===== config.mk =====
export PLATFORM = asap7
export DESIGN_NAME = qpp_addr_gen
export DESIGN_NICKNAME = d
export VERILOG_FILES = /design/src/rtl/qpp_pkg.sv /design/src/rtl/qpp_mod_add.sv /design/src/rtl/qpp_addr_gen.sv
export SDC_FILE = /design/constraint.sdc
export NUM_CORES = 1
export LEC_CHECK = 0
export BUFFER_PORTS_ARGS = -buffer_cell BUFx4_ASAP7_75t_R
export CORE_ASPECT_RATIO = 0.75
export CORE_MARGIN = 1
export CORE_UTILIZATION = 40
export CORNER = TC
export CTS_BUF_LIST = BUFx16f_ASAP7_75t_R
export CTS_CLUSTER_SIZE = 28
export DETAILED_ROUTE_END_ITERATION = 8
export GPL_TIMING_DRIVEN = 0
export PLACE_DENSITY = 0.71
export SKIP_LAST_GASP = 1
export SLEW_MARGIN = 25
export SYNTH_ARGS = -nofsm -noshare
export SYNTH_HDL_FRONTEND = slang
export SYNTH_SLANG_ARGS = --single-unit

===== constraint.sdc =====
# times in ps, capacitances in fF
create_clock -name clk -period 755 [get_ports clk]
set_input_delay 75.5 -clock clk [delete_from_list [all_inputs] [get_ports clk]]
set_output_delay 75.5 -clock clk [all_outputs]
set_load 5 [all_outputs]

===== src/rtl/qpp_pkg.sv =====
// Shared definitions for the QPP interleaver address generator.
// The ERR state exists only when QPP_CHECK_EN is defined.
package qpp_pkg;

    localparam int unsigned QPP_KW = 13;
    localparam int unsigned K_MIN  = 40;
    localparam int unsigned K_MAX  = 6144;

`ifdef QPP_CHECK_EN
    typedef enum logic [1:0] {
        ST_IDLE,
        ST_SETUP,
        ST_RUN,
        ST_ERR
    } qpp_state_e;
`else
    typedef enum logic [1:0] {
        ST_IDLE,
        ST_SETUP,
        ST_RUN
    } qpp_state_e;
`endif

endpackage


===== src/rtl/qpp_mod_add.sv =====
// Combinational (a + b) mod k for operands already reduced below k.
module qpp_mod_add #(
    parameter int unsigned W = 13
) (
    input  logic [W-1:0] a,
    input  logic [W-1:0] b,
    input  logic [W-1:0] k,
    output logic [W-1:0] y
);

    logic [W:0] sum;
    logic [W:0] kx;

    always_comb begin
        sum = {1'b0, a} + {1'b0, b};
        kx  = {1'b0, k};
        y   = (sum >= kx) ? W'(sum - kx) : W'(sum);
    end

endmodule


===== src/rtl/qpp_addr_gen.sv =====
// Sequential QPP interleaver address generator: pi(i) = (f1*i + f2*i^2) mod K
// via an add-only recursion. QPP_CHECK_EN adds parameter checks, err_o and ERR.
module qpp_addr_gen
    import qpp_pkg::*;
#(
    parameter int unsigned KW = QPP_KW
) (
    input  logic          clk,
    input  logic          rst,
    input  logic          start_i,
    input  logic [KW-1:0] k_i,
    input  logic [KW-1:0] f1_i,
    input  logic [KW-1:0] f2_i,
    output logic          busy_o,
    output logic [KW-1:0] addr_o,
    output logic [KW-1:0] idx_o,
    output logic          valid_o,
    input  logic          ready_i,
    output logic          last_o,
    output logic          done_o
`ifdef QPP_CHECK_EN
    ,
    output logic          err_o
`endif
);

    qpp_state_e state_q, state_d;

    logic [KW-1:0] k_q, k_d;
    logic [KW-1:0] f1_q, f1_d;
    logic [KW-1:0] f2_q, f2_d;
    logic [KW-1:0] g_q, g_d;
    logic [KW-1:0] d_q, d_d;
    logic [KW-1:0] pi_q, pi_d;
    logic [KW-1:0] idx_q, idx_d;
    logic          valid_q, valid_d;
    logic          last_q, last_d;
    logic          done_q, done_d;
    logic          busy_q, busy_d;
`ifdef QPP_CHECK_EN
    logic          err_q, err_d;
    logic          param_bad;
`endif

    logic [KW-1:0] pi_nxt;
    logic [KW-1:0] g_nxt;
    logic [KW-1:0] g0;
    logic [KW-1:0] g_a;
    logic [KW-1:0] g_b;
    logic [KW-1:0] idx_inc;
    logic [KW-1:0] k_m1;

    // The g-update adder doubles as the d = 2*f2 mod K adder during SETUP.
    assign g_a     = (state_q == ST_SETUP) ? f2_q : g_q;
    assign g_b     = (state_q == ST_SETUP) ? f2_q : d_q;
    assign idx_inc = idx_q + KW'(1);
    assign k_m1    = k_q - KW'(1);

    qpp_mod_add #(.W(KW)) u_pi_add (
        .a (pi_q),
        .b (g_q),
        .k (k_q),
        .y (pi_nxt)
    );

    qpp_mod_add #(.W(KW)) u_g_add (
        .a (g_a),
        .b (g_b),
        .k (k_q),
        .y (g_nxt)
    );

    qpp_mod_add #(.W(KW)) u_setup_add (
        .a (f1_q),
        .b (f2_q),
        .k (k_q),
        .y (g0)
    );

`ifdef QPP_CHECK_EN
    assign param_bad = (k_q < KW'(2)) || !f1_q[0] || f2_q[0] ||
                       (f1_q >= k_q) || (f2_q >= k_q);
`endif

    always_comb begin
        state_d = state_q;
        k_d     = k_q;
        f1_d    = f1_q;
        f2_d    = f2_q;
        g_d     = g_q;
        d_d     = d_q;
        pi_d    = pi_q;
        idx_d   = idx_q;
        valid_d = valid_q;
        last_d  = last_q;
        done_d  = 1'b0;
        busy_d  = busy_q;
`ifdef QPP_CHECK_EN
        err_d   = err_q;
`endif
        case (state_q)
            ST_IDLE: begin
                // A start coinciding with the done pulse is deliberately dropped.
                if (start_i && !done_q) begin
                    state_d = ST_SETUP;
                    k_d     = k_i;
                    f1_d    = f1_i;
                    f2_d    = f2_i;
                    busy_d  = 1'b1;
                end
            end
            ST_SETUP: begin
`ifdef QPP_CHECK_EN
                if (param_bad) begin
                    state_d = ST_ERR;
                    err_d   = 1'b1;
                end else
`endif
                if (k_q == '0) begin
                    state_d = ST_IDLE;
                    busy_d  = 1'b0;
                    done_d  = 1'b1;
                end else begin
                    state_d = ST_RUN;
                    g_d     = g0;
                    d_d     = g_nxt;
                    pi_d    = '0;
                    idx_d   = '0;
                    valid_d = 1'b1;
                    last_d  = (k_q == KW'(1));
                end
            end
            ST_RUN: begin
                if (valid_q && ready_i) begin
                    if (last_q) begin
                        state_d = ST_IDLE;
                        valid_d = 1'b0;
                        last_d  = 1'b0;
                        busy_d  = 1'b0;
                        done_d  = 1'b1;
                    end else begin
                        pi_d   = pi_nxt;
                        g_d    = g_nxt;
                        idx_d  = idx_inc;
                        last_d = (idx_inc == k_m1);
                    end
                end
            end
`ifdef QPP_CHECK_EN
            ST_ERR: begin
                state_d = ST_ERR;
            end
`endif
            default: begin
                state_d = ST_IDLE;
            end
        endcase
    end

    always_ff @(posedge clk) begin
        if (rst) begin
            state_q <= ST_IDLE;
            k_q     <= '0;
            f1_q    <= '0;
            f2_q    <= '0;
            g_q     <= '0;
            d_q     <= '0;
            pi_q    <= '0;
            idx_q   <= '0;
            valid_q <= 1'b0;
            last_q  <= 1'b0;
            done_q  <= 1'b0;
            busy_q  <= 1'b0;
`ifdef QPP_CHECK_EN
            err_q   <= 1'b0;
`endif
        end else begin
            state_q <= state_d;
            k_q     <= k_d;
            f1_q    <= f1_d;
            f2_q    <= f2_d;
            g_q     <= g_d;
            d_q     <= d_d;
            pi_q    <= pi_d;
            idx_q   <= idx_d;
            valid_q <= valid_d;
            last_q  <= last_d;
            done_q  <= done_d;
            busy_q  <= busy_d;
`ifdef QPP_CHECK_EN
            err_q   <= err_d;
`endif
        end
    end

    assign busy_o  = busy_q;
    assign addr_o  = pi_q;
    assign idx_o   = idx_q;
    assign valid_o = valid_q;
    assign last_o  = last_q;
    assign done_o  = done_q;
`ifdef QPP_CHECK_EN
    assign err_o   = err_q;
`endif

endmodule


==> impl_metrics.tcl, run 1 <==
set metrics [dict create \
    status "complete, but fails checks" \
    violations "negative setup slack" \
    wl_mm 3.57 \
    report.final.hold_viol_count 0 \
    dr.pass1.iters 4 \
    ys_types 46 \
    p_leak_nw 150 \
    numCtsBuffers 9 \
    track_usage_pct 9.95 \
    end_kind "flip-flop" \
    synth_compound_area_share_pct 28.3 \
    final.setup_skew_ps 5.03 \
    synth_area_um2 138 \
    port_buffers 71 \
    dieWidth_um 23.5 \
    clk_latency_ps 52 \
    startpoint_type "flip-flop" \
    rsz0062_at_grt "true" \
    avgSynthCellArea_um2 0.127 \
    cts.root.buffer_cell "BUFx16f" \
    coreArea_um2 342 \
    setup_ws_ps -2.26 \
    placedCellCount 1280 \
    antenna_cells 0 \
    cts_tree "built" \
    grt_overflow 0 \
    irDropWorstVdd_mv 2.44 \
    async_flop_share_pct 0 \
    grt_pass1_wl_mm 5.32 \
    dr.first_iter.drc_count 332 \
    hpwl_mm 2.75 \
    grt_max_degree 16 \
    hp-class "primary input to flip-flop" \
    setup_violations 1 \
    finalNetCount 1268 \
    critPathArrivalTime_ps 794 \
    crit_required_ps 792 \
    r2r_cells 24 \
    seq_area_frac_synth_pct 20.4 \
    syn_nets 1149 \
    ys_ff_latch 97 \
    drive_above_1_share_pct 53.5 \
    ys.flop_type "DFFHQNx1" \
    clockPowerShare_pct 19.5 \
    fmax_ghz 1.32 \
    power.density_mw_per_mm2 5130 \
    fin_cells 1333 \
    wl_per_cell_um 2.68 \
    start_util_pct 40.6 \
    vias 11100 \
    p_switching_mw 0.294 \
    num_rows 59 \
    worst_slew_pin_slew_ps 122 \
    drv_cap 0 \
    grt_pass1_vias 9613 \
    yosysTopAreaCellShare_pct 20.4 \
    final_max_slew_viol_count 0 \
    whs_path_depth 3 \
    synthXorXnorAreaFrac_pct 17.4 \
    synth_area_leaders "DFFHQNx1 20%, XNOR2x2 12%, OA211x2 6.0%, XOR2x2 4.5%, NAND2x1 4.3%" \
    intPower_mw 0.514 \
    seq_power_share_pct 22.7 \
    ctsHtreeMaxLevel 3 \
    path_max_fanout 5 \
    swShare_pct 36.4 \
    gp_congestion 0.609 \
    clockBufferDepth 2 \
    die_h_um 18.1 \
    ys.warnings.count 1 \
    cts.sink_count 97 \
    synthAdderAreaFrac_pct 5.72 \
    fin_tns_setup_ps -2.26 \
    relSlewSlack_pct 61.7 \
    synth-simple-area-share_pct 20.8 \
    drc 0 \
    p_comb_share_pct 57.8 \
    areaGrowthSynthToFinish_pct 13.7 \
    io_pins 73 \
    min_period_over_period_pct 100 \
    clkTransAtPathRegs_ps 13 \
    die_area_um2 425 \
    whs_ps 62.1 \
    worstSetupPathType "flip-flop to flip-flop" \
    via_per_inst 8.30 \
    ant_nets 0 \
    synth_comb_area_leader "compound AO/OA/AOI/OAI gates" \
    fin_crit_ps 757 \
    synth_top_area_cell "DFFHQNx1" \
    syn_inst 1091 \
]
-- registers in the layout (all words and copies together) (netlist names), 2 cells and up --
signal / count
addr_o: 13
state_q: 2
f2_q: 13
f1_q: 13
idx_o: 13
g_q: 13
k_q: 13
d_q: 13
-- cells by family (layout without fill, tap and decap cells) --
| group | Yosys count | after routing |
|---|---|---|
| simple gates | 318 | 318 |
| xor+xnor | 150 | 150 |
| compound gates | 314 | 314 |
| fa+ha+maj | 52 | 52 |
| flops | 97 | 97 |
| buf+inv | 160 | 284 |
-- power groups by stage --
stage | Sequential (mW) | Combinational [mW] | Clock, mW
after global placement | 0.187 | 0.430 | 0
after detailed placement | 0.188 | 0.433 | 0
after global routing | 0.184 | 0.483 | 0.164
final | 0.183 | 0.467 | 0.158
after floorplan | 0.185 | 0.386 | 0
after CTS | 0.183 | 0.443 | 0.159
-- timing repair --
action / in CTS / in global routing
setup buffers: 15 / 23
pin swaps: 8 / 32
gates resized for setup: 14 / 15
cloned: 0 / 2
hold buffers: 0 / 0
endpoints found under the setup margin: 26 / 21
-- worst paths after layout --
kind / slack, ps / endpoint / startpoint
worst max-delay path: -2 / g_q[11]$_SDFFE_PP0P_ / state_q[1]$_SDFFE_PP0P_
worst min register to register: 67 / valid_o$_SDFFE_PP0P_ / valid_o$_SDFFE_PP0P_
worst min-delay path: 62 / d_q[11]$_SDFFE_PP0P_ / rst
worst max register to register: -2 / g_q[11]$_SDFFE_PP0P_ / state_q[1]$_SDFFE_PP0P_
-- worst max-delay path, cell delays in order (launching register included) --
cell      delay (ps)
DFFHQNx2          75
BUFx6f            28
NAND2x2           15
BUFx12f           22
AOI21x1           12
FAx1              54
BUFx3             26
FAx1              22
INVx1             21
FAx1              38
FAx1              36
BUFx3             30
FAx1              39
OR2x2             33
AO32x1            23
OA21x2            21
OA211x2           29
AO221x1           27
AO221x1           28
OA211x2           28
XNOR2x2           35
NOR2x1            11
XNOR2x2           37
AO221x1           33
AOI21x1           14
-- per-layer routing --
layer / track usage (%) / vias to the layer above / wire, µm
M3: 18.6 / 831 / 1600
M4: 2.90 / 67 / 461
M7: 0 / - / 0
M1: - / 4070 / -
M2: 25.7 / 6092 / 1450
M5: 1.26 / 2 / 52
M6: 0 / 0 / 2
-- layout make-up --
| class | instances | area [µm²] |
|---|---|---|
| buffer | 85 | 7.55 |
| clock buffer | 10 | 3.21 |
| clock inverter | 6 | 0.379 |
| fill | 1702 | 184 |
| inverter | 72 | 3.22 |
| multi-input combinational | 834 | 100 |
| sequential | 97 | 28.3 |
| tap | 118 | 3.44 |
| timing repair buffer | 111 | 11.0 |
-- synth_stat cells, types with 2 or more instances --
master    instances
XNOR2x2         107
DFFHQNx1         97
BUFx2            75
INVx1            72
OA211x2          71
NAND2x1          68
AO21x1           63
AND2x2           58
OR2x2            44
NOR2x1           42
XOR2x2           39
MAJx2            37
OR3x1            34
OA21x2           33
AND3x1           26
AOI21x1          26
AND4x1           20
AO221x1          19
AOI211x1         17
AO32x1           15
FAx1             15
OAI21x1          14
OA222x2           9
OAI22x1           9
OR4x1             9
AND5x1            7
BUFx3             7
AOI22x1           6
OA22x2            6
OR5x1             6
AO211x2           5
AO22x1            5
BUFx6f            4
OA221x2           4
XNOR2x1           4
AO31x2            3
AOI221x1          3
OA31x2            3
OA33x2            2
-- cell usage in the layout, fill, tap and decap left out, types with 20 or more instances in the layout --
master / count
OA21x2: 33
XOR2x2: 39
AOI21x1: 26
XNOR2x2: 107
OR2x2: 44
AND4x1: 20
NAND2x1: 65
BUFx2: 66
AO21x1: 63
DFFHQNx1: 94
OR3x1: 34
MAJx2: 37
BUFx3: 45
OA211x2: 71
AND2x2: 58
NOR2x1: 41
INVx1: 69
AND3x1: 25
BUFx4: 71
-- per-stage QoR --
stage | setup WS (ps) | total power [mW] | utilization [%] | area, µm²
2_1_floorplan | -2.17 | 0.571 | - | 139
3_3_place_gp | -71.9 | 0.618 | 43.9 | 150
3_5_place_dp | -72.3 | 0.621 | 43.9 | 150
4_1_cts | 0.156 | 0.785 | 45.4 | 155
5_1_grt | -21.0 | 0.831 | 46.1 | 158
6_report | -2.26 | 0.809 | 46.1 | 158
Power figures use the tool's default switching activity.
==> inputs of run 2 (changes only) <==
--- a/config.mk
+++ b/config.mk
@@ -6,7 +6,6 @@
 export NUM_CORES = 1
 export LEC_CHECK = 0
 export BUFFER_PORTS_ARGS = -buffer_cell BUFx4_ASAP7_75t_R
-export CORE_ASPECT_RATIO = 0.75
 export CORE_MARGIN = 1
 export CORE_UTILIZATION = 40
 export CORNER = TC
==> run 2 against run 1 <==
  * Critical path type unchanged
  * Highest routed layer is now M5
  * Combinational power is 3% lower
  * The flow now finishes without violations
  * Sequential share of layout area about the same
  * Clock skew increased by 0.83 ps
  * Largest power group unchanged
==> impl_metrics.tcl, run 2 (synthesized netlist as in run 1, its figures left out) <==
set metrics [dict create \
    status "finished clean" \
    n_fill_cell 1644 \
    fin_cells 1340 \
    whs_endpoint "g_q[10]$_SDFFE_PP0P_" \
    whs_ps 60.3 \
    numCtsBuffers 9 \
    drv_cap 0 \
    hpwl_mm 2.61 \
    wl_mm 3.32 \
    hp-class "primary input to flip-flop" \
    track_usage_pct 9.32 \
    startpoint_type "flip-flop" \
    setup_violations 0 \
    dr.pass1.iters 4 \
    antenna_cells 0 \
    die_h_um 20.6 \
    io_pins 73 \
    r2r_cells 24 \
    worstPathCellList "BUFx6f > BUFx6f > AND3x4 > AOI21x1 > FAx1 > BUFx3 > FAx1 > INVx1 > FAx1 > FAx1 > BUFx3 > FAx1 > OR2x2 > AO32x1 > OA21x2 > OA211x2 > AO221x1 > AO221x1 > OA211x2 > XNOR2x2 > NOR2x1 > XNOR2x2 > AO221x1 > AOI21x1" \
    dieWidth_um 20.6 \
    final.setup_skew_ps 5.87 \
    end_kind "flip-flop" \
    via_per_inst 7.90 \
    placedCellCount 1298 \
    finalNetCount 1257 \
    use_m2_pct 22.5 \
    grt_util_m3_pct 19.4 \
    final_core_util_pct 46.1 \
    total_power_mw 0.805 \
    reg2reg_slack_ps 6 \
    path_max_fanout 10 \
    clockBufferDepth 2 \
    m4_usage_pct 1.50 \
    worstSetupPathType "flip-flop to flip-flop" \
    ant_nets 0 \
    drive_above_1_share_pct 52.7 \
    rsz0062_at_grt "true" \
    drc 0 \
    gp_congestion 0.576 \
    p_leak_nw 147 \
    grt_pass1_vias 9446 \
    r2r_start "state_q[1]$_SDFFE_PP0P_" \
    wl_per_cell_um 2.48 \
    ctsHoldBuffers 0 \
    final_common_cell "XNOR2x2" \
    cts.sink_count 97 \
    grt_pass1_wl_mm 5.03 \
    coreArea_um2 341 \
    final_max_slew_viol_count 0 \
    port_buffers 71 \
    critPathArrivalTime_ps 783 \
    cts.root.buffer_cell "BUFx16f" \
    r2r-end "g_q[11]$_SDFFE_PP0P_" \
    cp_common_cell "FAx1" \
    grt_max_degree 19 \
    fin_crit_ps 749 \
    fin_tns_setup_ps 0 \
    clkTransAtPathRegs_ps 14 \
    mostFrequentLayoutCells "107 x XNOR2x2, 96 x DFFHQNx1, 71 x OA211x2, 71 x BUFx4, 69 x INVx1" \
    num_rows 68 \
    fmax_ghz 1.34 \
    areaGrowthSynthToFinish_pct 13.5 \
    min_period_over_period_pct 99.2 \
    cts_tree "built" \
    die_area_um2 425 \
    clk_latency_ps 52 \
    whs_path_depth 3 \
    min_from "rst" \
    busiest_layer "M2" \
    vias 10600 \
    cp_slowest_cell "DFFHQNx1" \
    start_util_pct 40.6 \
    report.final.hold_viol_count 0 \
    relSlewSlack_pct 62.1 \
    power.density_mw_per_mm2 5120 \
    irDropWorstVdd_mv 2.26 \
    ctsHtreeMaxLevel 3 \
    crit_required_ps 789 \
    slowest_delay_ps 56 \
    dr.first_iter.drc_count 259 \
    grt_overflow 0 \
    worst_slew_pin_slew_ps 121 \
]
==> run 2: cell types whose count changed in the layout (fill, tap and decap cells not counted), moves of 2 or more <==
cell      before  now
BUFx12f        5    3
BUFx3         45   35
NAND2x1       65   67
INVx2          7    3
INVx5          1    3
DFFHQNx2       3    1
NAND2x2        4    2
DFFHQNx1      94   96
==> run 2: metal layers <==
metal | vias up | routed length, µm
M5 | 0 | 43
M2 | 5912 | 1320
M6 | 0 | 0
M4 | 48 | 308
M7 | - | 0
M3 | 575 | 1650
M1 | 4048 | -
==> run 2: final cells by class <==
type | count | area [µm²] | area share, %
multi-input combinational | 834 | 100 | 63.7
sequential | 97 | 28.3 | 18.0
timing repair buffer | 98 | 9.59 | 6.10
buffer | 87 | 7.67 | 4.88
tap | 136 | 3.97 | 2.52
clock buffer | 10 | 3.21 | 2.04
inverter | 72 | 3.19 | 2.03
clock inverter | 6 | 1.09 | 0.695
==> run 2: repair_timing <==
action,4_1_cts,5_1_grt
pin swaps,9,14
cloned,2,0
setup endpoints to repair,25,18
setup buffers,14,11
resized for setup,4,11
==> run 2: worst max-delay path by stage <==
| stage | to | from | depth (start not counted) |
|---|---|---|---|
| 3_3_place_gp | g_q[11]$_SDFFE_PP0P_ | state_q[0]$_SDFFE_PP0P_ | 24 |
| 3_5_place_dp | g_q[11]$_SDFFE_PP0P_ | state_q[0]$_SDFFE_PP0P_ | 24 |
| 2_1_floorplan | g_q[11]$_SDFFE_PP0P_ | state_q[0]$_SDFFE_PP0P_ | 24 |
| 4_1_cts | g_q[6]$_SDFFE_PP0P_ | state_q[0]$_SDFFE_PP0P_ | 25 |
| 6_report | g_q[11]$_SDFFE_PP0P_ | state_q[1]$_SDFFE_PP0P_ | 24 |
| 5_1_grt | g_q[11]$_SDFFE_PP0P_ | state_q[0]$_SDFFE_PP0P_ | 25 |
==> run 2: worst max-delay path, delay by kind of cell, from the launching register on <==
kind	cells	cell delay, ps
compound gates	9	249
fa+ha+maj	5	159
buf+inv	5	128
simple gates	3	71
xor+xnor	2	65
flops	1	56
==> run 2: through the flow <==
stage                     worst slack (ps)  instance area (µm²)
after floorplan                      -2.17                  139
after global placement               -46.0                  150
after detailed placement             -50.9                  150
after CTS                            0.993                  156
after global routing                 -13.3                  157
final                                 6.12                  157
==> run 2: power by group <==
part           internal, mW  switching [mW]  total (mW)
combinational         0.244           0.210       0.453
clock                0.0966          0.0719       0.168
sequential            0.170          0.0126       0.183
total                 0.511           0.294       0.805
==> inputs of run 3 (changes only) <==
--- a/config.mk
+++ b/config.mk
@@ -6,14 +6,15 @@
 export NUM_CORES = 1
 export LEC_CHECK = 0
 export BUFFER_PORTS_ARGS = -buffer_cell BUFx4_ASAP7_75t_R
+export CAP_MARGIN = 20
 export CORE_MARGIN = 1
-export CORE_UTILIZATION = 40
+export CORE_UTILIZATION = 55
 export CORNER = TC
 export CTS_BUF_LIST = BUFx16f_ASAP7_75t_R
 export CTS_CLUSTER_SIZE = 28
 export DETAILED_ROUTE_END_ITERATION = 8
 export GPL_TIMING_DRIVEN = 0
-export PLACE_DENSITY = 0.71
+export PLACE_DENSITY = 0.88
 export SKIP_LAST_GASP = 1
 export SLEW_MARGIN = 25
 export SYNTH_ARGS = -nofsm -noshare
==> run 3 against run 2 <==
  * Combinational power up 3%
  * Critical path depth increased by 1
  * Final cell count shrank 1.2%
  * Global-route usage grew 2.7 points
  * Setup slack worse by 4.3 ps
  * Sequential power is essentially flat
  * Die area down 25%
  * Worst hold slack about the same
  * Maximum frequency decreased by 0.58%
  * Critical endpoint unchanged
  * Largest cell class unchanged
==> impl_metrics.tcl, run 3 (synthesized netlist as in run 1, its figures left out) <==
set metrics [dict create \
    status "finished clean" \
    whs_endpoint "valid_o$_SDFFE_PP0P_" \
    preCtsSetupSlack_ps -58.3 \
    worst_slew_pin_slew_ps 119 \
    vias 11100 \
    setup_violations 0 \
    final.setup_skew_ps 6.44 \
    grt_pass1_vias 9759 \
    startpoint "state_q[1]$_SDFFE_PP0P_" \
    ant_nets 0 \
    rsz0062_at_grt "true" \
    wl_mm 3.30 \
    p_leak_nw 148 \
    reg2reg_slack_ps 2 \
    grt_overflow 0 \
    start_util_pct 55.9 \
    hpwl_mm 2.50 \
    cts.sink_count 97 \
    clkTransAtPathRegs_ps 13 \
    port_buffers 71 \
    num_rows 58 \
    min_period_over_period_pct 99.8 \
    track_usage_pct 12.0 \
    gp_congestion 0.617 \
    final_common_cell "XNOR2x2" \
    dieWidth_um 17.9 \
    mostFrequentLayoutCells "107 x XNOR2x2, 95 x DFFHQNx1, 71 x OA211x2, 71 x BUFx4, 69 x BUFx2" \
    end_kind "flip-flop" \
    whs_path_depth 3 \
    final_max_slew_viol_count 0 \
    r2r_start "state_q[1]$_SDFFE_PP0P_" \
    dr.first_iter.drc_count 315 \
    finalNetCount 1261 \
    die_h_um 17.9 \
    r2r-end "g_q[11]$_SDFFE_PP0P_" \
    setup_ws_ps 1.78 \
    wl_m2_mm 1.11 \
    antenna_cells 0 \
    wl_per_cell_um 2.50 \
    fin_crit_ps 753 \
    grt_max_degree 18 \
    power.density_mw_per_mm2 5230 \
    clk_latency_ps 52 \
    irDropWorstVdd_mv 2.34 \
    crit_required_ps 790 \
    startpoint_type "flip-flop" \
    hp-class "primary input to flip-flop" \
    min_from "ready_i" \
    drc 0 \
    critPathArrivalTime_ps 788 \
    drive_above_1_share_pct 53.1 \
    relSlewSlack_pct 62.8 \
    die_area_um2 319 \
    clockBufferDepth 2 \
    coreArea_um2 248 \
    path_max_fanout 5 \
    via_per_inst 8.37 \
    drv_cap 0 \
    ctsHtreeMaxLevel 3 \
    total_power_mw 0.821 \
    fmax_ghz 1.33 \
    numCtsBuffers 9 \
    grt_pass1_wl_mm 4.97 \
    areaGrowthSynthToFinish_pct 13.4 \
    r2r_cells 25 \
    wl_m3_mm 1.65 \
    routed-wl-m4_um 474 \
    fin_tns_setup_ps 0 \
    dr.pass1.iters 4 \
    cts_tree "built" \
    ctsHoldBuffers 0 \
    io_pins 73 \
    worstSetupPathType "flip-flop to flip-flop" \
    report.final.hold_viol_count 0 \
    cts.root.buffer_cell "BUFx16f" \
]
[run 3: changes by cell type in the layout (fill, tap and decap cells not counted), sizes merged]
cell	previous run	this run
BUF	195	200
CKINVDC	2	1
[run 3: how the worst max path moves through the flow]
stage	to	slack (ps)
final	g_q[11]$_SDFFE_PP0P_	2
after global routing	g_q[11]$_SDFFE_PP0P_	-15
after CTS	g_q[11]$_SDFFE_PP0P_	-1
after detailed placement	g_q[11]$_SDFFE_PP0P_	-58
after global placement	g_q[11]$_SDFFE_PP0P_	-43
after floorplan	g_q[11]$_SDFFE_PP0P_	-2
[run 3: stage by stage]
stage | std cells | hold slack, ps | area (µm²) | util (%)
after floorplan | 1091 | 62.3 | 139 | -
after global placement | 1278 | 65.2 | 150 | 60.4
after detailed placement | 1278 | 66.7 | 150 | 60.4
after CTS | 1307 | 57.6 | 155 | 62.6
after global routing | 1324 | 59.2 | 157 | 63.4
final | 1324 | 60.3 | 157 | 63.4
[run 3: worst max-delay path: stages, from the launching register on]
cell and delay (ps):
DFFHQNx1 61, BUFx6f 27, NAND2x2 12, BUFx6f 21
BUFx12f 18, OAI21x1 17, FAx1 50, BUFx3 26
FAx1 17, INVx1 21, FAx1 32, FAx1 41
BUFx3 30, FAx1 21, OR2x2 29, AO32x1 31
OA21x2 18, OA211x2 37, AO221x1 35, AO221x1 30
OA211x2 37, XNOR2x2 28, NOR2x1 11, XNOR2x2 37
AO221x1 31, AOI21x1 14
[run 3: cell type report]
class                      instances  area (µm²)
multi-input combinational        834         100
fill                            1142        90.8
sequential                        97        28.3
timing repair buffer             102        9.93
buffer                            87        7.68
clock buffer                      11        3.53
tap                              116        3.38
inverter                          72        3.21
clock inverter                     5       0.685
[run 3: repair_timing]
item | in CTS | in global routing
pin swaps | 8 | 22
setup endpoints to repair | 25 | 20
setup buffers | 11 | 17
resized for setup | 5 | 12
cloned | 2 | 1
[run 3: where the power goes]
| group | leakage [nW] | switching (mW) | internal (mW) | total, mW |
|---|---|---|---|---|
| combinational | 120 | 0.216 | 0.248 | 0.465 |
| clock | 6.20 | 0.0689 | 0.104 | 0.173 |
| sequential | 21.8 | 0.0128 | 0.171 | 0.183 |
[run 3: per-layer routing]
| layer | up-vias | GRT usage [%] | part of all wire [%] |
|---|---|---|---|
| M7 | - | 0 | 0 |
| M6 | 0 | 0.174 | 0.15 |
| M5 | 6 | 2.04 | 1.8 |
| M4 | 83 | 3.85 | 14 |
| M3 | 895 | 25.0 | 50 |
| M2 | 6045 | 27.6 | 34 |
| M1 | 4057 | - | - |
